### config.mk
export PLATFORM = asap7
export DESIGN_NAME = audio_out_bank
export DESIGN_NICKNAME = d
export VERILOG_FILES = /design/src/rtl/dsp_pkg.sv /design/src/rtl/audio_bank.sv /design/src/rtl/audio_out_bank.sv
export SDC_FILE = /design/constraint.sdc
export NUM_CORES = 1
export LEC_CHECK = 0
export BUFFER_PORTS_ARGS = -buffer_cell BUFx2_ASAP7_75t_R
export CELL_PAD_IN_SITES_DETAIL_PLACEMENT = 1
export CELL_PAD_IN_SITES_GLOBAL_PLACEMENT = 1
export CORE_MARGIN = 2.5
export CORE_UTILIZATION = 46
export CORNER = TC
export DETAILED_ROUTE_END_ITERATION = 8
export PLACE_DENSITY = 0.8
export RECOVER_POWER = 100
export SETUP_SLACK_MARGIN = 15.0
export SLEW_MARGIN = 20
export SYNTH_ARGS = -nofsm -noshare
export SYNTH_HDL_FRONTEND = slang
export SYNTH_HIERARCHICAL = 1
export SYNTH_MINIMUM_KEEP_SIZE = 0
export SYNTH_SLANG_ARGS = --single-unit
### constraint.sdc
# times in ps, capacitances in fF
create_clock -name ck -period 474 [get_ports ck]
set_input_delay 23.7 -clock ck [delete_from_list [all_inputs] [get_ports ck]]
set_output_delay 23.7 -clock ck [all_outputs]
set_load 1 [all_outputs]
### src/rtl/dsp_pkg.sv
// Shared definitions for the audio output path: sample width, stream FSM
// state encodings and the saturated-magnitude helper used by peak tracking.
// No ports; imported by audio_bank and audio_out_bank.
package dsp_pkg;

  localparam int AUDIO_W = 16;

  // Magnitude of the most negative sample cannot be represented, so it is
  // clamped to the largest positive value.
  localparam logic [AUDIO_W-1:0] PEAK_SAT = 16'h7FFF;

  typedef enum logic {
    ST_IDLE   = 1'b0,
    ST_STREAM = 1'b1
  } state_t;

  function automatic logic [AUDIO_W-1:0] abs_sat(input logic [AUDIO_W-1:0] x);
    if (x == {1'b1, {(AUDIO_W-1){1'b0}}}) begin
      return PEAK_SAT;
    end else if (x[AUDIO_W-1]) begin
      return ~x + 1'b1;
    end else begin
      return x;
    end
  endfunction

endpackage

### src/rtl/audio_bank.sv
// One channel bank: 2**CHAN_W x 16-bit sample store plus a per-channel written-mask.
// Latency: 1-cycle write; read is combinational, unwritten channels read as zero.
// Backpressure: none; writes are always accepted.
// Ports: ck/rst clock and async active-low reset; clr clears the written-mask;
//        we/waddr/wdata write port; raddr/rdata masked read port.
module audio_bank
  import dsp_pkg::*;
#(
  parameter int CHAN_W = 4
) (
  input  logic               ck,
  input  logic               rst,
  input  logic               clr,
  input  logic               we,
  input  logic [CHAN_W-1:0]  waddr,
  input  logic [AUDIO_W-1:0] wdata,
  input  logic [CHAN_W-1:0]  raddr,
  output logic [AUDIO_W-1:0] rdata
);

  localparam int DEPTH = 2**CHAN_W;

  logic [AUDIO_W-1:0] mem [DEPTH];
  logic [DEPTH-1:0]   written;

  // Sample storage carries no reset; the written-mask makes stale contents invisible.
  always_ff @(posedge ck) begin
    if (we) begin
      mem[waddr] <= wdata;
    end
  end

  always_ff @(posedge ck or negedge rst) begin
    if (!rst) begin
      written <= '0;
    end else begin
      if (clr) begin
        written <= '0;
      end
      if (we) begin
        written[waddr] <= 1'b1;
      end
    end
  end

  assign rdata = written[raddr] ? mem[raddr] : '0;

endmodule

### src/rtl/audio_out_bank.sv
// Double-buffered capture of sequencer channel writes; on each 'done' rising edge the
// completed bank is streamed channel 0..OUT_CHANS-1. Latency: first beat 1 cycle after swap.
// Backpressure: tx_ready low holds the current beat stable; frames completing mid-stream are dropped (overrun).
// Ports: ck, rst (async active-low); in_we/in_addr/in_audio sample writes; done frame-complete level;
//        tx_valid/tx_ready/tx_chan/tx_data/tx_last output stream; overrun sticky flag; frames counter.
// Optional: define AUDIO_OUT_PEAK_EN to add peak_sel/peak_clr/peak per-channel peak magnitude tracking.
module audio_out_bank
  import dsp_pkg::*;
#(
  parameter int CHAN_W    = 4,
  parameter int OUT_CHANS = 8
) (
  input  logic               ck,
  input  logic               rst,
  input  logic               in_we,
  input  logic [CHAN_W-1:0]  in_addr,
  input  logic [AUDIO_W-1:0] in_audio,
  input  logic               done,
  output logic               tx_valid,
  input  logic               tx_ready,
  output logic [CHAN_W-1:0]  tx_chan,
  output logic [AUDIO_W-1:0] tx_data,
  output logic               tx_last,
  output logic               overrun,
  output logic [15:0]        frames
`ifdef AUDIO_OUT_PEAK_EN
  ,
  input  logic [CHAN_W-1:0]  peak_sel,
  input  logic               peak_clr,
  output logic [AUDIO_W-1:0] peak
`endif
);

  localparam logic [CHAN_W-1:0] LAST_CHAN = CHAN_W'(OUT_CHANS - 1);

  state_t             state;
  logic               done_d;
  logic               wsel;      // bank currently accumulating writes; ~wsel is the read bank
  logic               swap;
  logic               swap_acc;
  logic [CHAN_W-1:0]  rd_addr;
  logic               rd_bank;
  logic [AUDIO_W-1:0] rdata0;
  logic [AUDIO_W-1:0] rdata1;
  logic [AUDIO_W-1:0] rd_data;
  logic [AUDIO_W-1:0] first_data;

  assign swap     = done & ~done_d;
  assign swap_acc = swap & (state == ST_IDLE);

  // The beat registered next cycle is read ahead: channel 0 of the retiring write
  // bank at a swap, otherwise the following channel of the read bank.
  always_comb begin
    rd_addr = CHAN_W'(tx_chan + 1'b1);
    rd_bank = ~wsel;
    if (swap_acc) begin
      rd_addr = '0;
      rd_bank = wsel;
    end
  end

  assign rd_data = rd_bank ? rdata1 : rdata0;

  // A channel-0 write coinciding with the swap belongs to the retiring frame but is
  // not yet in the store, so forward it straight into the first beat.
  assign first_data = (in_we && in_addr == '0) ? in_audio : rd_data;

  audio_bank #(.CHAN_W(CHAN_W)) u_bank0 (
    .ck    (ck),
    .rst   (rst),
    .clr   (swap_acc & wsel),
    .we    (in_we & ~wsel),
    .waddr (in_addr),
    .wdata (in_audio),
    .raddr (rd_addr),
    .rdata (rdata0)
  );

  audio_bank #(.CHAN_W(CHAN_W)) u_bank1 (
    .ck    (ck),
    .rst   (rst),
    .clr   (swap_acc & ~wsel),
    .we    (in_we & wsel),
    .waddr (in_addr),
    .wdata (in_audio),
    .raddr (rd_addr),
    .rdata (rdata1)
  );

  always_ff @(posedge ck or negedge rst) begin
    if (!rst) begin
      state    <= ST_IDLE;
      done_d   <= 1'b0;
      wsel     <= 1'b0;
      tx_valid <= 1'b0;
      tx_chan  <= '0;
      tx_data  <= '0;
      tx_last  <= 1'b0;
      overrun  <= 1'b0;
      frames   <= '0;
    end else begin
      done_d <= done;
      case (state)
        ST_IDLE: begin
          if (swap) begin
            wsel     <= ~wsel;
            frames   <= frames + 16'd1;
            state    <= ST_STREAM;
            tx_valid <= 1'b1;
            tx_chan  <= '0;
            tx_data  <= first_data;
            tx_last  <= (LAST_CHAN == '0);
          end
        end
        ST_STREAM: begin
          if (swap) begin
            overrun <= 1'b1;
          end
          if (tx_ready) begin
            if (tx_last) begin
              state    <= ST_IDLE;
              tx_valid <= 1'b0;
              tx_chan  <= '0;
              tx_data  <= '0;
              tx_last  <= 1'b0;
            end else begin
              tx_chan <= rd_addr;
              tx_data <= rd_data;
              tx_last <= (rd_addr == LAST_CHAN);
            end
          end
        end
        default: state <= ST_IDLE;
      endcase
    end
  end

`ifdef AUDIO_OUT_PEAK_EN
  localparam int DEPTH = 2**CHAN_W;

  logic [AUDIO_W-1:0] peak_mem [DEPTH];
  logic [AUDIO_W-1:0] wr_mag;

  assign wr_mag = abs_sat(in_audio);

  // The write update is placed after the clear so a same-channel write overrides it.
  always_ff @(posedge ck or negedge rst) begin
    if (!rst) begin
      for (int i = 0; i < DEPTH; i++) begin
        peak_mem[i] <= '0;
      end
      peak <= '0;
    end else begin
      peak <= peak_mem[peak_sel];
      if (peak_clr) begin
        peak_mem[peak_sel] <= '0;
      end
      if (in_we && ((wr_mag > peak_mem[in_addr]) || (peak_clr && peak_sel == in_addr))) begin
        peak_mem[in_addr] <= wr_mag;
      end
    end
  end
`endif

endmodule

After elaboration in Yosys (flattened, before gate mapping) --
Memories as Yosys holds them, arrays and structs flattened. Index checks and enable logic that the tools add are counted.
Cells by class: $add $sub $neg 2, order comparisons 3, eq/ne operators 4, muxes and demuxes 40, bitwise gates (word level) 11, reduce and logical (&&, ||, !) cells 7
Operator list (number):
- $mux 16 | 11
- $or 16x16->16 | 2
- $pmux 16 s2 | 1
- $mux 1 | 17
- $add 16x1->16 const B | 1
- $mux 4 | 4
- $lt 4x5->1 const B | 2
- $bmux 1 s4 | 2
- $pmux 4 s2 | 1
- $and 1x1->1 | 6
- $ne 2x2->1 const B | 3
- $pmux 1 s2 | 3
- $reduce_and 2->1 | 3
- $add 4x1->4 const B | 1
- $demux 1 s4 | 1
- $eq 4x3->1 const B | 1
- $ge 4x1->1 const B | 1
- $logic_not 4->1 | 1
- $not 1->1 | 3
- $reduce_and 3->1 | 1
- $logic_and 1x1->1 | 2
Word-level totals: bits in registers 74, memory bits (writable) 512, output and inout bits 39, memories 2
Memory list:
- u_bank0.mem | words 16, width 16, read ports 1, clocked after memory_dff 0, wr ports 1, RTL line audio_bank.sv:23 | logic [AUDIO_W-1:0] mem [DEPTH];
- u_bank1.mem | words 16, width 16, read ports 1, clocked after memory_dff 0, wr ports 1, RTL line audio_bank.sv:23

Logic depth before layout (Yosys ltp) --
Gate-level depths: netlist of run 1.
depth after elaboration 11, gate-level depth with buffers 15

Hierarchy --
Netlist of run 1, hierarchy kept.
By module, submodules not included:
- audio_bank at u_bank1 | times used 1, cells each 1394, area each 182.950 µm², seq. area each 80.715 µm²
- audio_bank at u_bank0 | times used 1, cells each 1410, area each 181.754 µm², seq. area each 80.715 µm²
- audio_out_bank | times used 1, cells each 289, area each 39.541 µm², seq. area each 15.921 µm²

Least setup slack after synthesis of run 1 --
No wires, ideal clock.
kind register to register, from register done_d, to register tx_data[5], library setup time 18.8 ps, data arrival time 441.2 ps, data required time 455.2 ps, setup slack 14.0 ps, cell stages (with the launch flop) 15, buffers on the path 4, cells stage by stage DFFASRHQNx1 > NAND3x2 > BUFx2 > BUFx2 > AND2x2 > INVx3 > BUFx6f > AO21x1 > AO22x1 > NOR3x1 > BUFx3 > AO22x2 > OA21x2 > AO22x1 > OA22x2
Between the ends: cells in the longest elaborated chain, start to end 11
Ends and longest elaborated chain:
- from (decl) | RTL line audio_out_bank.sv:37 | logic done_d;
- from (signal assigned) | RTL line audio_out_bank.sv:102 | done_d <= done;
- $not 1->1 (*) | RTL line audio_out_bank.sv:48 | assign swap = done & ~done_d;
- $and 1x1->1 (*) | RTL line audio_out_bank.sv:48
- $and 1x1->1 (*) | RTL line audio_out_bank.sv:49 | assign swap_acc = swap & (state == ST_IDLE);
- $mux 4 (*) | RTL line audio_out_bank.sv:56 | if (swap_acc) begin
- named net rd_addr[0] | RTL line audio_out_bank.sv:41 | logic [CHAN_W-1:0] rd_addr;
- $bmux 1 s4 | RTL line audio_bank.sv:46 | assign rdata = written[raddr] ? mem[raddr] : '0;
- $mux 1 (not written as such) | RTL line audio_bank.sv:46
- $mux 16 (*) | RTL line audio_bank.sv:46
- named net rdata0[5] | RTL line audio_out_bank.sv:43 | logic [AUDIO_W-1:0] rdata0;
- $mux 16 (*) | RTL line audio_out_bank.sv:62 | assign rd_data = rd_bank ? rdata1 : rdata0;
- $mux 16 (on tied branches) | RTL line audio_out_bank.sv:120, audio_out_bank.sv:66
- $mux 16 (on tied branches) | RTL line audio_out_bank.sv:119, audio_out_bank.sv:105
- $pmux 16 s2 (*) | RTL line audio_out_bank.sv:103 | case (state)
- to (signal assigned) | RTL line audio_out_bank.sv:111 | tx_data <= first_data;
- to (signal assigned) | RTL line audio_out_bank.sv:128 | tx_data <= rd_data;
- to (decl) | RTL line audio_out_bank.sv:22 | output logic [AUDIO_W-1:0] tx_data,
The timed path passes the listed nets; every way through them passes the cells marked *. The select of a mux whose other input is x is not followed. A chain may end at the register's enable or synchronous reset.

Final worst setup path of run 1 --
from register tx_chan[1], to register tx_data[14]
Between the ends: cells in the longest elaborated chain, start to end 9
Ends and longest elaborated chain:
- from (decl) | RTL line audio_out_bank.sv:21 | output logic [CHAN_W-1:0] tx_chan,
- from (signal assigned) | RTL line audio_out_bank.sv:127 | tx_chan <= rd_addr;
- $add 4x1->4 (*) | RTL line audio_out_bank.sv:54 | rd_addr = CHAN_W'(tx_chan + 1'b1);
- $mux 4 (*) | RTL line audio_out_bank.sv:56
- named net rd_addr[2] | RTL line audio_out_bank.sv:41
- $bmux 1 s4 | RTL line audio_bank.sv:46
- $mux 1 (not written as such) | RTL line audio_bank.sv:46
- $mux 16 (*) | RTL line audio_bank.sv:46
- named net rdata1[14] | RTL line audio_out_bank.sv:44 | logic [AUDIO_W-1:0] rdata1;
- $mux 16 (*) | RTL line audio_out_bank.sv:62
- $mux 16 (on tied branches) | RTL line audio_out_bank.sv:120, audio_out_bank.sv:66
- $mux 16 (on tied branches) | RTL line audio_out_bank.sv:119, audio_out_bank.sv:105
- $pmux 16 s2 (*) | RTL line audio_out_bank.sv:103
Marked as above.

==> qor.txt, run 1 <==
Final Slew Violations: 0
Power, Total: 7868 uW
Seq cells post-synth: 586
share of layout cells above drive strength 1: 0.2466
drc violations: 0
post-CTS setup buffers: 0
critical path depth in cells: 12
Synth Warn #: 34
worst reg-to-reg setup slack: 16 ps
Die Footprint: 1200 um^2
leakage: 0.3353 uW
Sink Count: 586
fin area: 420.4 um^2
Crit-path slowest cell: DFFASRHQNx1
Register-to-Register Path Depth: 12
first-pass GRT wire length: 14.80 mm
Placed Area: 405.6 um^2
critical path type: reg2reg
Num CTS Buffers: 34
fillers: 5501
final setup fails: 0
area grow syn2layout: 4.000%
peak supply drop: 5.262 mV
Slew @ Worst Pin: 271.5 ps
Final Cycle Share: 0.9655
Multi-input gate area: 193.8 um^2
Routed WL: 9.963 mm
n_diodes: 0
required time worst endpoint: 556 ps
Max Fclk: 2.185 GHz
CP Max Fanout: 26
nets: 3118
delay-heaviest family, CP: compound AO/OA/AOI/OAI gates
Hold Path End: u_bank1/mem[6][11]
R2R Path End: tx_data[14]
gp weighted congestion: 0.5752
starting density of the core: 0.4642
Worst path max stage delay: 66 ps
CP bufs+invs: 4
largest net degree at the start of global routing: 55
first-iteration detailed-routing DRC count: 654
Clock transition at path regs: 18 ps
Distinct cells, synth: 44
reg2reg start: tx_chan[1]
Synth Instances: 3093
antenna-violating nets left: 0
status: complete, no violations
crit-path most repeated cell: INVx1
WHS: 9.495 ps
Critical Path Source Type: register
Post-synth top flop: DFFHQNx1
# Max-Cap Violations: 0
routed len/inst: 2.938 um
row count: 109
Vias: 27350
H-tree Lvls: 2
mean post-synth cell area: 0.1307 um^2
CTS max path bufs: 3
Die Y: 34.64 um
Root Driver: BUFx8
worst min-delay path class: in2reg
CP Capture Type: register
Core Box Area: 870.9 um^2
port bufs: 63
Cell Area, Synth: 404.2 um^2
Critical Path AT: 540 ps
Clock Skew: 10.19 ps
Pwr per Cell Area: 18710 nW/um^2
gr ovfl total: 0
Fin. Hold Viols: 0
RSZ-0062 raised after global routing: false
Tot GR Track Use: 0.09688
vias in the first global route: 25540
ys async rst share: 0.1263
Skew-Pair Late Insertion Delay: 95 ps
DPL Wire Length: 6.547 mm
Die X-Extent: 34.64 um
drt pass-1 iters: 4
min cycle time layout: 457.7 ps
utilization after layout: 0.4827
sequential area share after synthesis: 0.4387
Vias/cell: 8.064
relative slew slack: 0.1516
io pins: 64
worst-path cell chain: INVx1 > AO21x1 > AND3x2 > BUFx4f > INVx1 > AND2x4 > BUFx2 > AO33x2 > OR3x1 > AO22x2 > AO22x1 > OA22x2
TritonCTS clock tree: built
register area: 177.4 um^2
hold path depth: 3
Total Neg Setup Slack: 0 ps
hold path startpoint: in_audio[11]
==> repair_timing <==
item | in CTS | in global routing
setup endpoints to repair | 0 | 16
hold buffers | 13 | 0
endpoints found under the hold margin | 32 | 0
gates resized for setup | 0 | 12
==> cell usage after synthesis (all sizes together) (60+ instances only) <==
cell type	n	area share
AND2	81	0.018
AND3	60	0.013
AO21	404	0.087
BUF	259	0.055
DFFASRHQN	74	0.069
DFFHQN	512	0.37
INV	247	0.027
NAND2	519	0.11
NOR2	285	0.062
OA21	216	0.055
OA211	138	0.040
OR3	75	0.016
==> tightest hold or removal path, cell delays in order <==
cell and delay, ps:
BUFx2 56, NOR2x1 24, AOI21x1 11
==> logic make-up after synthesis <==
| logic type | share of synthesized area |
|---|---|
| flops | 0.4387 |
| other cells | 0.0003246 |
| xor+xnor | 0.005266 |
| buf+inv | 0.08205 |
| compound gates | 0.2452 |
| simple gates | 0.2284 |
==> cell type report <==
| class | instances | area share |
|---|---|---|
| clock buffers | 52 | 0.03097 |
| clock inverters | 9 | 0.002636 |
| inverters | 247 | 0.02598 |
| multi-input cells | 1999 | 0.4610 |
| flip-flops and latches | 586 | 0.4218 |
| well taps | 273 | 0.01894 |
| tie cells | 74 | 0.007699 |
| repair buffers | 151 | 0.03093 |
==> per-layer routing <==
| metal | GRT usage | vias to the layer above | routed length, um |
|---|---|---|---|
| M6 | 0 | 0 | 0 |
| M3 | 0.2104 | 1372 | 5071 |
| M2 | 0.2261 | 15610 | 3813 |
| M1 | - | 10220 | - |
| M7 | 0 | - | 0 |
| M4 | 0.01595 | 146 | 895 |
| M5 | 0.01321 | 0 | 182 |
==> cell usage in the layout, fill, tap and decap left out, types with 48 or more instances in the layout <==
cell           n
OA211x2      138
NOR2x1       284
AO21x1       404
BUFx2        111
DFFASRHQNx1   74
OA21x2       216
INVx1        244
DFFHQNx1     512
AND2x2        77
AO33x2        48
AND3x1        57
TIEHIx1       74
OR3x1         75
NAND2x1      519
==> worst max-delay path by stage <==
stage,startpoint,endpoint,slack [ps]
6_report,tx_chan[1],tx_data[14],16
5_1_grt,tx_chan[1],tx_data[15],12
4_1_cts,tx_chan[1],tx_data[6],21
3_5_place_dp,tx_chan[1],tx_data[9],29
3_3_place_gp,tx_chan[1],tx_data[12],33
2_1_floorplan,done_d,tx_data[5],23
==> state kept, by name (all words and copies together), names as in the netlist, 4 cells and up <==
signal	cells
tx_data	16
u_bank0/written	16
u_bank1/written	16
u_bank1/mem	256
u_bank0/mem	256
frames	16
tx_chan	4
==> report_power, final <==
part,switching (uW),internal (uW)
combinational,1740,1920
sequential,480,2620
clock,533,579
total,2750,5120
==> stage by stage <==
stage / worst slack [ps] / instances
finish: 16.35 / 3391
global route: 12.19 / 3391
CTS: 21.28 / 3390
detailed placement: 28.95 / 3316
global placement: 32.74 / 3316
floorplan: 22.95 / 3164
Note: power is estimated with default switching activity, not from simulation.
==> run 2, diff against run 1 <==
Settings changed: CORE_UTILIZATION 46 to 51, CTS_CLUSTER_DIAMETER set to 5, PLACE_DENSITY 0.8 to 0.84, SKIP_LAST_GASP set to 1.
Clock period 474 ps to 425 ps, I/O delays scaled along.
==> qor.txt, run 2 (synthesis results as in run 1) <==
port bufs: 63
io pins: 64
Worst path max stage delay: 74 ps
drt pass-1 iters: 4
Critical Path AT: 514 ps
CP bufs+invs: 1
critical path type: reg2reg
TritonCTS clock tree: built
Largest regs: u_bank0/mem x256, u_bank1/mem x256
Vias/cell: 8.154
Register-to-Register Path Depth: 10
Max Fclk: 2.348 GHz
P_int: 6894 uW
final worst slack: -0.9407 ps
Switching Share: 0.3325
final setup fails: 3
register area: 177.4 um^2
critical path depth in cells: 10
crit-path most repeated cell: OA21x2
first-iteration detailed-routing DRC count: 684
Die Footprint: 1099 um^2
Clock Skew: 12.96 ps
Core Box Area: 780.9 um^2
vias in the first global route: 26750
delay-heaviest family, CP: compound AO/OA/AOI/OAI gates
worst min-delay path class: in2reg
Die Y: 33.15 um
row count: 103
Crit-path slowest cell: DFFASRHQNx1
Clock transition at path regs: 12 ps
H-tree Lvls: 3
first-pass GRT wire length: 15.52 mm
net switching power: 3435 uW
Final Slew Violations: 0
most frequent cells in the layout: NAND2x1, DFFHQNx1, AO21x1, NOR2x1, INVx1
Setup WS pre-CTS: 5.631 ps
Root Driver: BUFx8
antenna-violating nets left: 0
CP Capture Type: register
utilization after layout: 0.5806
Die X-Extent: 33.15 um
Skew-Pair Late Insertion Delay: 106 ps
CTS max path bufs: 3
min cycle time layout: 425.9 ps
RSZ-0062 raised after global routing: true
Multi-input gate area: 195.3 um^2
worst-path cell chain: NAND3x2 > OA21x2 > NOR2x1 > BUFx10 > OA211x2 > OR3x1 > AO22x2 > OA21x2 > AO22x1 > OA22x2
relative slew slack: 0.3509
clock share of power: 0.238
Vias: 28820
Slew @ Worst Pin: 207.7 ps
Pwr per Cell Area: 22780 nW/um^2
gp weighted congestion: 0.5941
Num CTS Buffers: 81
routed len/inst: 2.996 um
CP Max Fanout: 34
n_diodes: 0
DPL Wire Length: 6.514 mm
Power, Total: 10330 uW
status: finished, violations left
starting density of the core: 0.5177
Final Cycle Share: 1.002
most common cell after layout, fill and taps aside: NAND2x1
nets: 3235
gr ovfl total: 0
Fin. Hold Viols: 0
Tot GR Track Use: 0.1100
Combinational Power Share: 0.424
Seq pwr share: 0.338
share of layout cells above drive strength 1: 0.2875
Critical Path Source Type: register
failing checks: setup timing
drc violations: 0
required time worst endpoint: 513 ps
hold path depth: 2
Routed WL: 10.59 mm
# Max-Cap Violations: 0
peak supply drop: 6.038 mV
Total Neg Setup Slack: -2.150 ps
leakage: 0.3863 uW
fillers: 5167
largest net degree at the start of global routing: 75
area grow syn2layout: 12.15%
Sink Count: 586
==> run 2: per-stage QoR <==
stage	cells	cell area, um^2	hold slack, ps
2_1_floorplan	3164	408.3	0.08730
3_3_place_gp	3335	409.8	34.10
3_5_place_dp	3335	409.8	34.39
4_1_cts	3524	452.1	0.2143
5_1_grt	3534	453.4	0.2284
6_report	3534	453.4	5.314
==> run 2: per-layer routing <==
layer | wire, um | track usage | vias to the layer above
M1 | - | - | 10490
M2 | 3720 | 0.2354 | 16260
M3 | 5572 | 0.2458 | 1782
M4 | 938 | 0.02125 | 283
M5 | 358 | 0.02703 | 0
M6 | 0 | 0 | 0
M7 | 0 | 0 | -
==> run 2: worst paths after layout <==
check	from	endpoint	slack, ps
worst max-delay path	done_d	tx_data[7]	-0.9
worst min-delay path	in_audio[6]	u_bank0/mem[2][6]	5
worst max register to register	done_d	tx_data[7]	-0.9
worst min register to register	u_bank1/mem[6][12]	u_bank1/mem[6][12]	56
max in group asynchronous	rst	u_bank1/written[8]	278
min in group asynchronous	rst	frames[9]	22
==> run 2: power groups by stage <==
stage                     combinational (uW)  clock, uW  sequential (uW)
after floorplan                         3520          0             3450
after global placement                  4050          0             3500
after detailed placement                4110          0             3510
after CTS                               4300       2470             3480
after global routing                    4530       2530             3520
final                                   4380       2460             3490
==> run 2: cell type report <==
cell class,instances,area share
multi-input combinational,2002,0.4307
sequential,586,0.3912
tap,258,0.01659
clock buffer,120,0.07091
clock inverter,29,0.01045
timing repair buffer,218,0.04872
tie,74,0.007139
inverter,247,0.02428
==> run 2: repair_timing <==
item,CTS,global route
hold endpoints to repair,223,14
cloned,8,2
pin swaps,12,7
setup endpoints to repair,16,16
hold buffers,24,3
gates resized for setup,36,13
setup buffers,8,3
==> run 3, diff against run 2 <==
Settings changed: CELL_PAD_IN_SITES_DETAIL_PLACEMENT 1 to 0, GPL_ROUTABILITY_DRIVEN set to 0.
==> qor.txt, run 3 (synthesis results as in run 1) <==
Die X-Extent: 33.15 um
Num CTS Buffers: 81
CTS max path bufs: 3
gr ovfl total: 0
Critical Path Source Type: register
Skew-Pair Late Insertion Delay: 105 ps
fillers: 3763
Pwr per Cell Area: 22590 nW/um^2
drt pass-1 iters: 4
Cells after DPL: 3335
row count: 103
worst-path cell chain: BUFx3 > AND2x6 > INVx4 > BUFx6f > NAND2x1 > AO33x2 > OR3x1 > AO22x2 > OA21x2 > AO22x1 > OA22x2
Root Driver: BUFx8
first-pass GRT wire length: 14.11 mm
required time worst endpoint: 513 ps
Final Cycle Share: 1.002
RSZ-0062 raised after global routing: true
routed len/inst: 2.710 um
Clock Skew: 11.62 ps
Routed WL: 9.569 mm
Tot GR Track Use: 0.09981
H-tree Lvls: 3
vias in the first global route: 24750
final setup fails: 1
port bufs: 63
critical path type: reg2reg
relative slew slack: 0.1149
min cycle time layout: 425.8 ps
Core Box Area: 780.9 um^2
area grow syn2layout: 12.22%
Vias/cell: 7.862
largest net degree at the start of global routing: 75
Fin. Hold Viols: 0
Crit-path slowest cell: DFFASRHQNx1
status: finished, violations left
final worst slack: -0.7945 ps
DPL Wire Length: 6.063 mm
Vias: 27760
share of layout cells above drive strength 1: 0.2857
Largest regs: u_bank0/mem x256, u_bank1/mem x256
# Max-Cap Violations: 0
Die Y: 33.15 um
Max Fclk: 2.349 GHz
Critical Path AT: 514 ps
failing checks: setup timing
nets: 3233
Worst path max stage delay: 69 ps
drc violations: 0
reg2reg start: tx_chan[0]
peak supply drop: 6.157 mV
TritonCTS clock tree: built
Sink Count: 586
most common cell after layout, fill and taps aside: NAND2x1
Power, Total: 10250 uW
Critical Path Start: tx_chan[0]
Final Non-Filler Cells: 3531
hold path startpoint: in_audio[13]
starting density of the core: 0.5177
CP Max Fanout: 21
Final Slew Violations: 0
Clock transition at path regs: 12 ps
first-iteration detailed-routing DRC count: 680
most frequent cells in the layout: NAND2x1, DFFHQNx1, AO21x1, NOR2x1, INVx1
worst min-delay path class: in2reg
io pins: 64
n_diodes: 0
antenna-violating nets left: 0
Die Footprint: 1099 um^2
Slew @ Worst Pin: 283.2 ps
CP Capture Type: register
leakage: 0.3854 uW
## run 3: cell types whose count changed in the layout (fill, tap and decap cells not counted), sizes merged
| cell | previous run | this run |
|---|---|---|
| AND2 | 84 | 81 |
| BUF | 338 | 337 |
| CKINVDC | 8 | 9 |
## run 3: path summary, 6_finish.rpt
path                       depth (start not counted)  slack, ps                 end
min reg2reg                                        1         56   u_bank1/mem[6][1]
max in group asynchronous                          8        278  u_bank1/written[7]
max reg2reg                                       11       -0.8         tx_data[13]
min                                                2          4  u_bank0/mem[9][13]
min in group asynchronous                          7         21          frames[11]
max                                               11       -0.8         tx_data[13]
## run 3: area by class of cell
class / instances / area [um^2] / share of cell area
clock buffers: 118 / 32.40 / 0.07141
clock inverters: 30 / 5.161 / 0.01138
inverters: 247 / 10.98 / 0.02420
multi-input cells: 1999 / 194.7 / 0.4293
flip-flops and latches: 586 / 177.4 / 0.3909
well taps: 258 / 7.523 / 0.01658
tie cells: 74 / 3.237 / 0.007135
repair buffers: 219 / 22.25 / 0.04905
## run 3: critical path, delay by kind of cell, from the launching register on
family | cells | cell delay [ps]
and+or+nand+nor | 3 | 77
AOI/OAI and AO/OA | 5 | 141
buffers and inverters | 3 | 100
DFF | 1 | 69
## run 3: report_power, final
group          switching (uW)  internal (uW)
clock                     842           1640
combinational            1970           2320
sequential                533           2940
total                    3340           6910
## run 3: metal layers
layer | up-vias | GRT usage | wire, um
M7 | - | 0 | 0
M6 | 0 | 0 | 3
M5 | 2 | 0.02324 | 293
M4 | 230 | 0.02119 | 883
M3 | 1650 | 0.2139 | 4869
M2 | 15390 | 0.2238 | 3519
M1 | 10490 | - | -
## run 3: timing repair
item / 4_1_cts / 5_1_grt
pin swaps: 6 / 7
gates resized for setup: 27 / 15
cloned: 4 / 3
setup buffers: 7 / 1
setup endpoints to repair: 16 / 16
hold endpoints to repair: 255 / 12
hold buffers: 28 / 3
## run 3: stage by stage
step                  util  worst slack [ps]  hold slack, ps  setup TNS [ps]  cell area [um^2]
floorplan                -             13.12         0.08730               0             408.3
global placement    0.5248             9.703           34.10               0             409.8
detailed placement  0.5248             3.882           34.55               0             409.8
CTS                 0.5793             5.978         0.03333               0             452.4
global route        0.5809            -3.158           2.082          -15.66             453.6
finish              0.5809           -0.7945           4.419         -0.7945             453.6
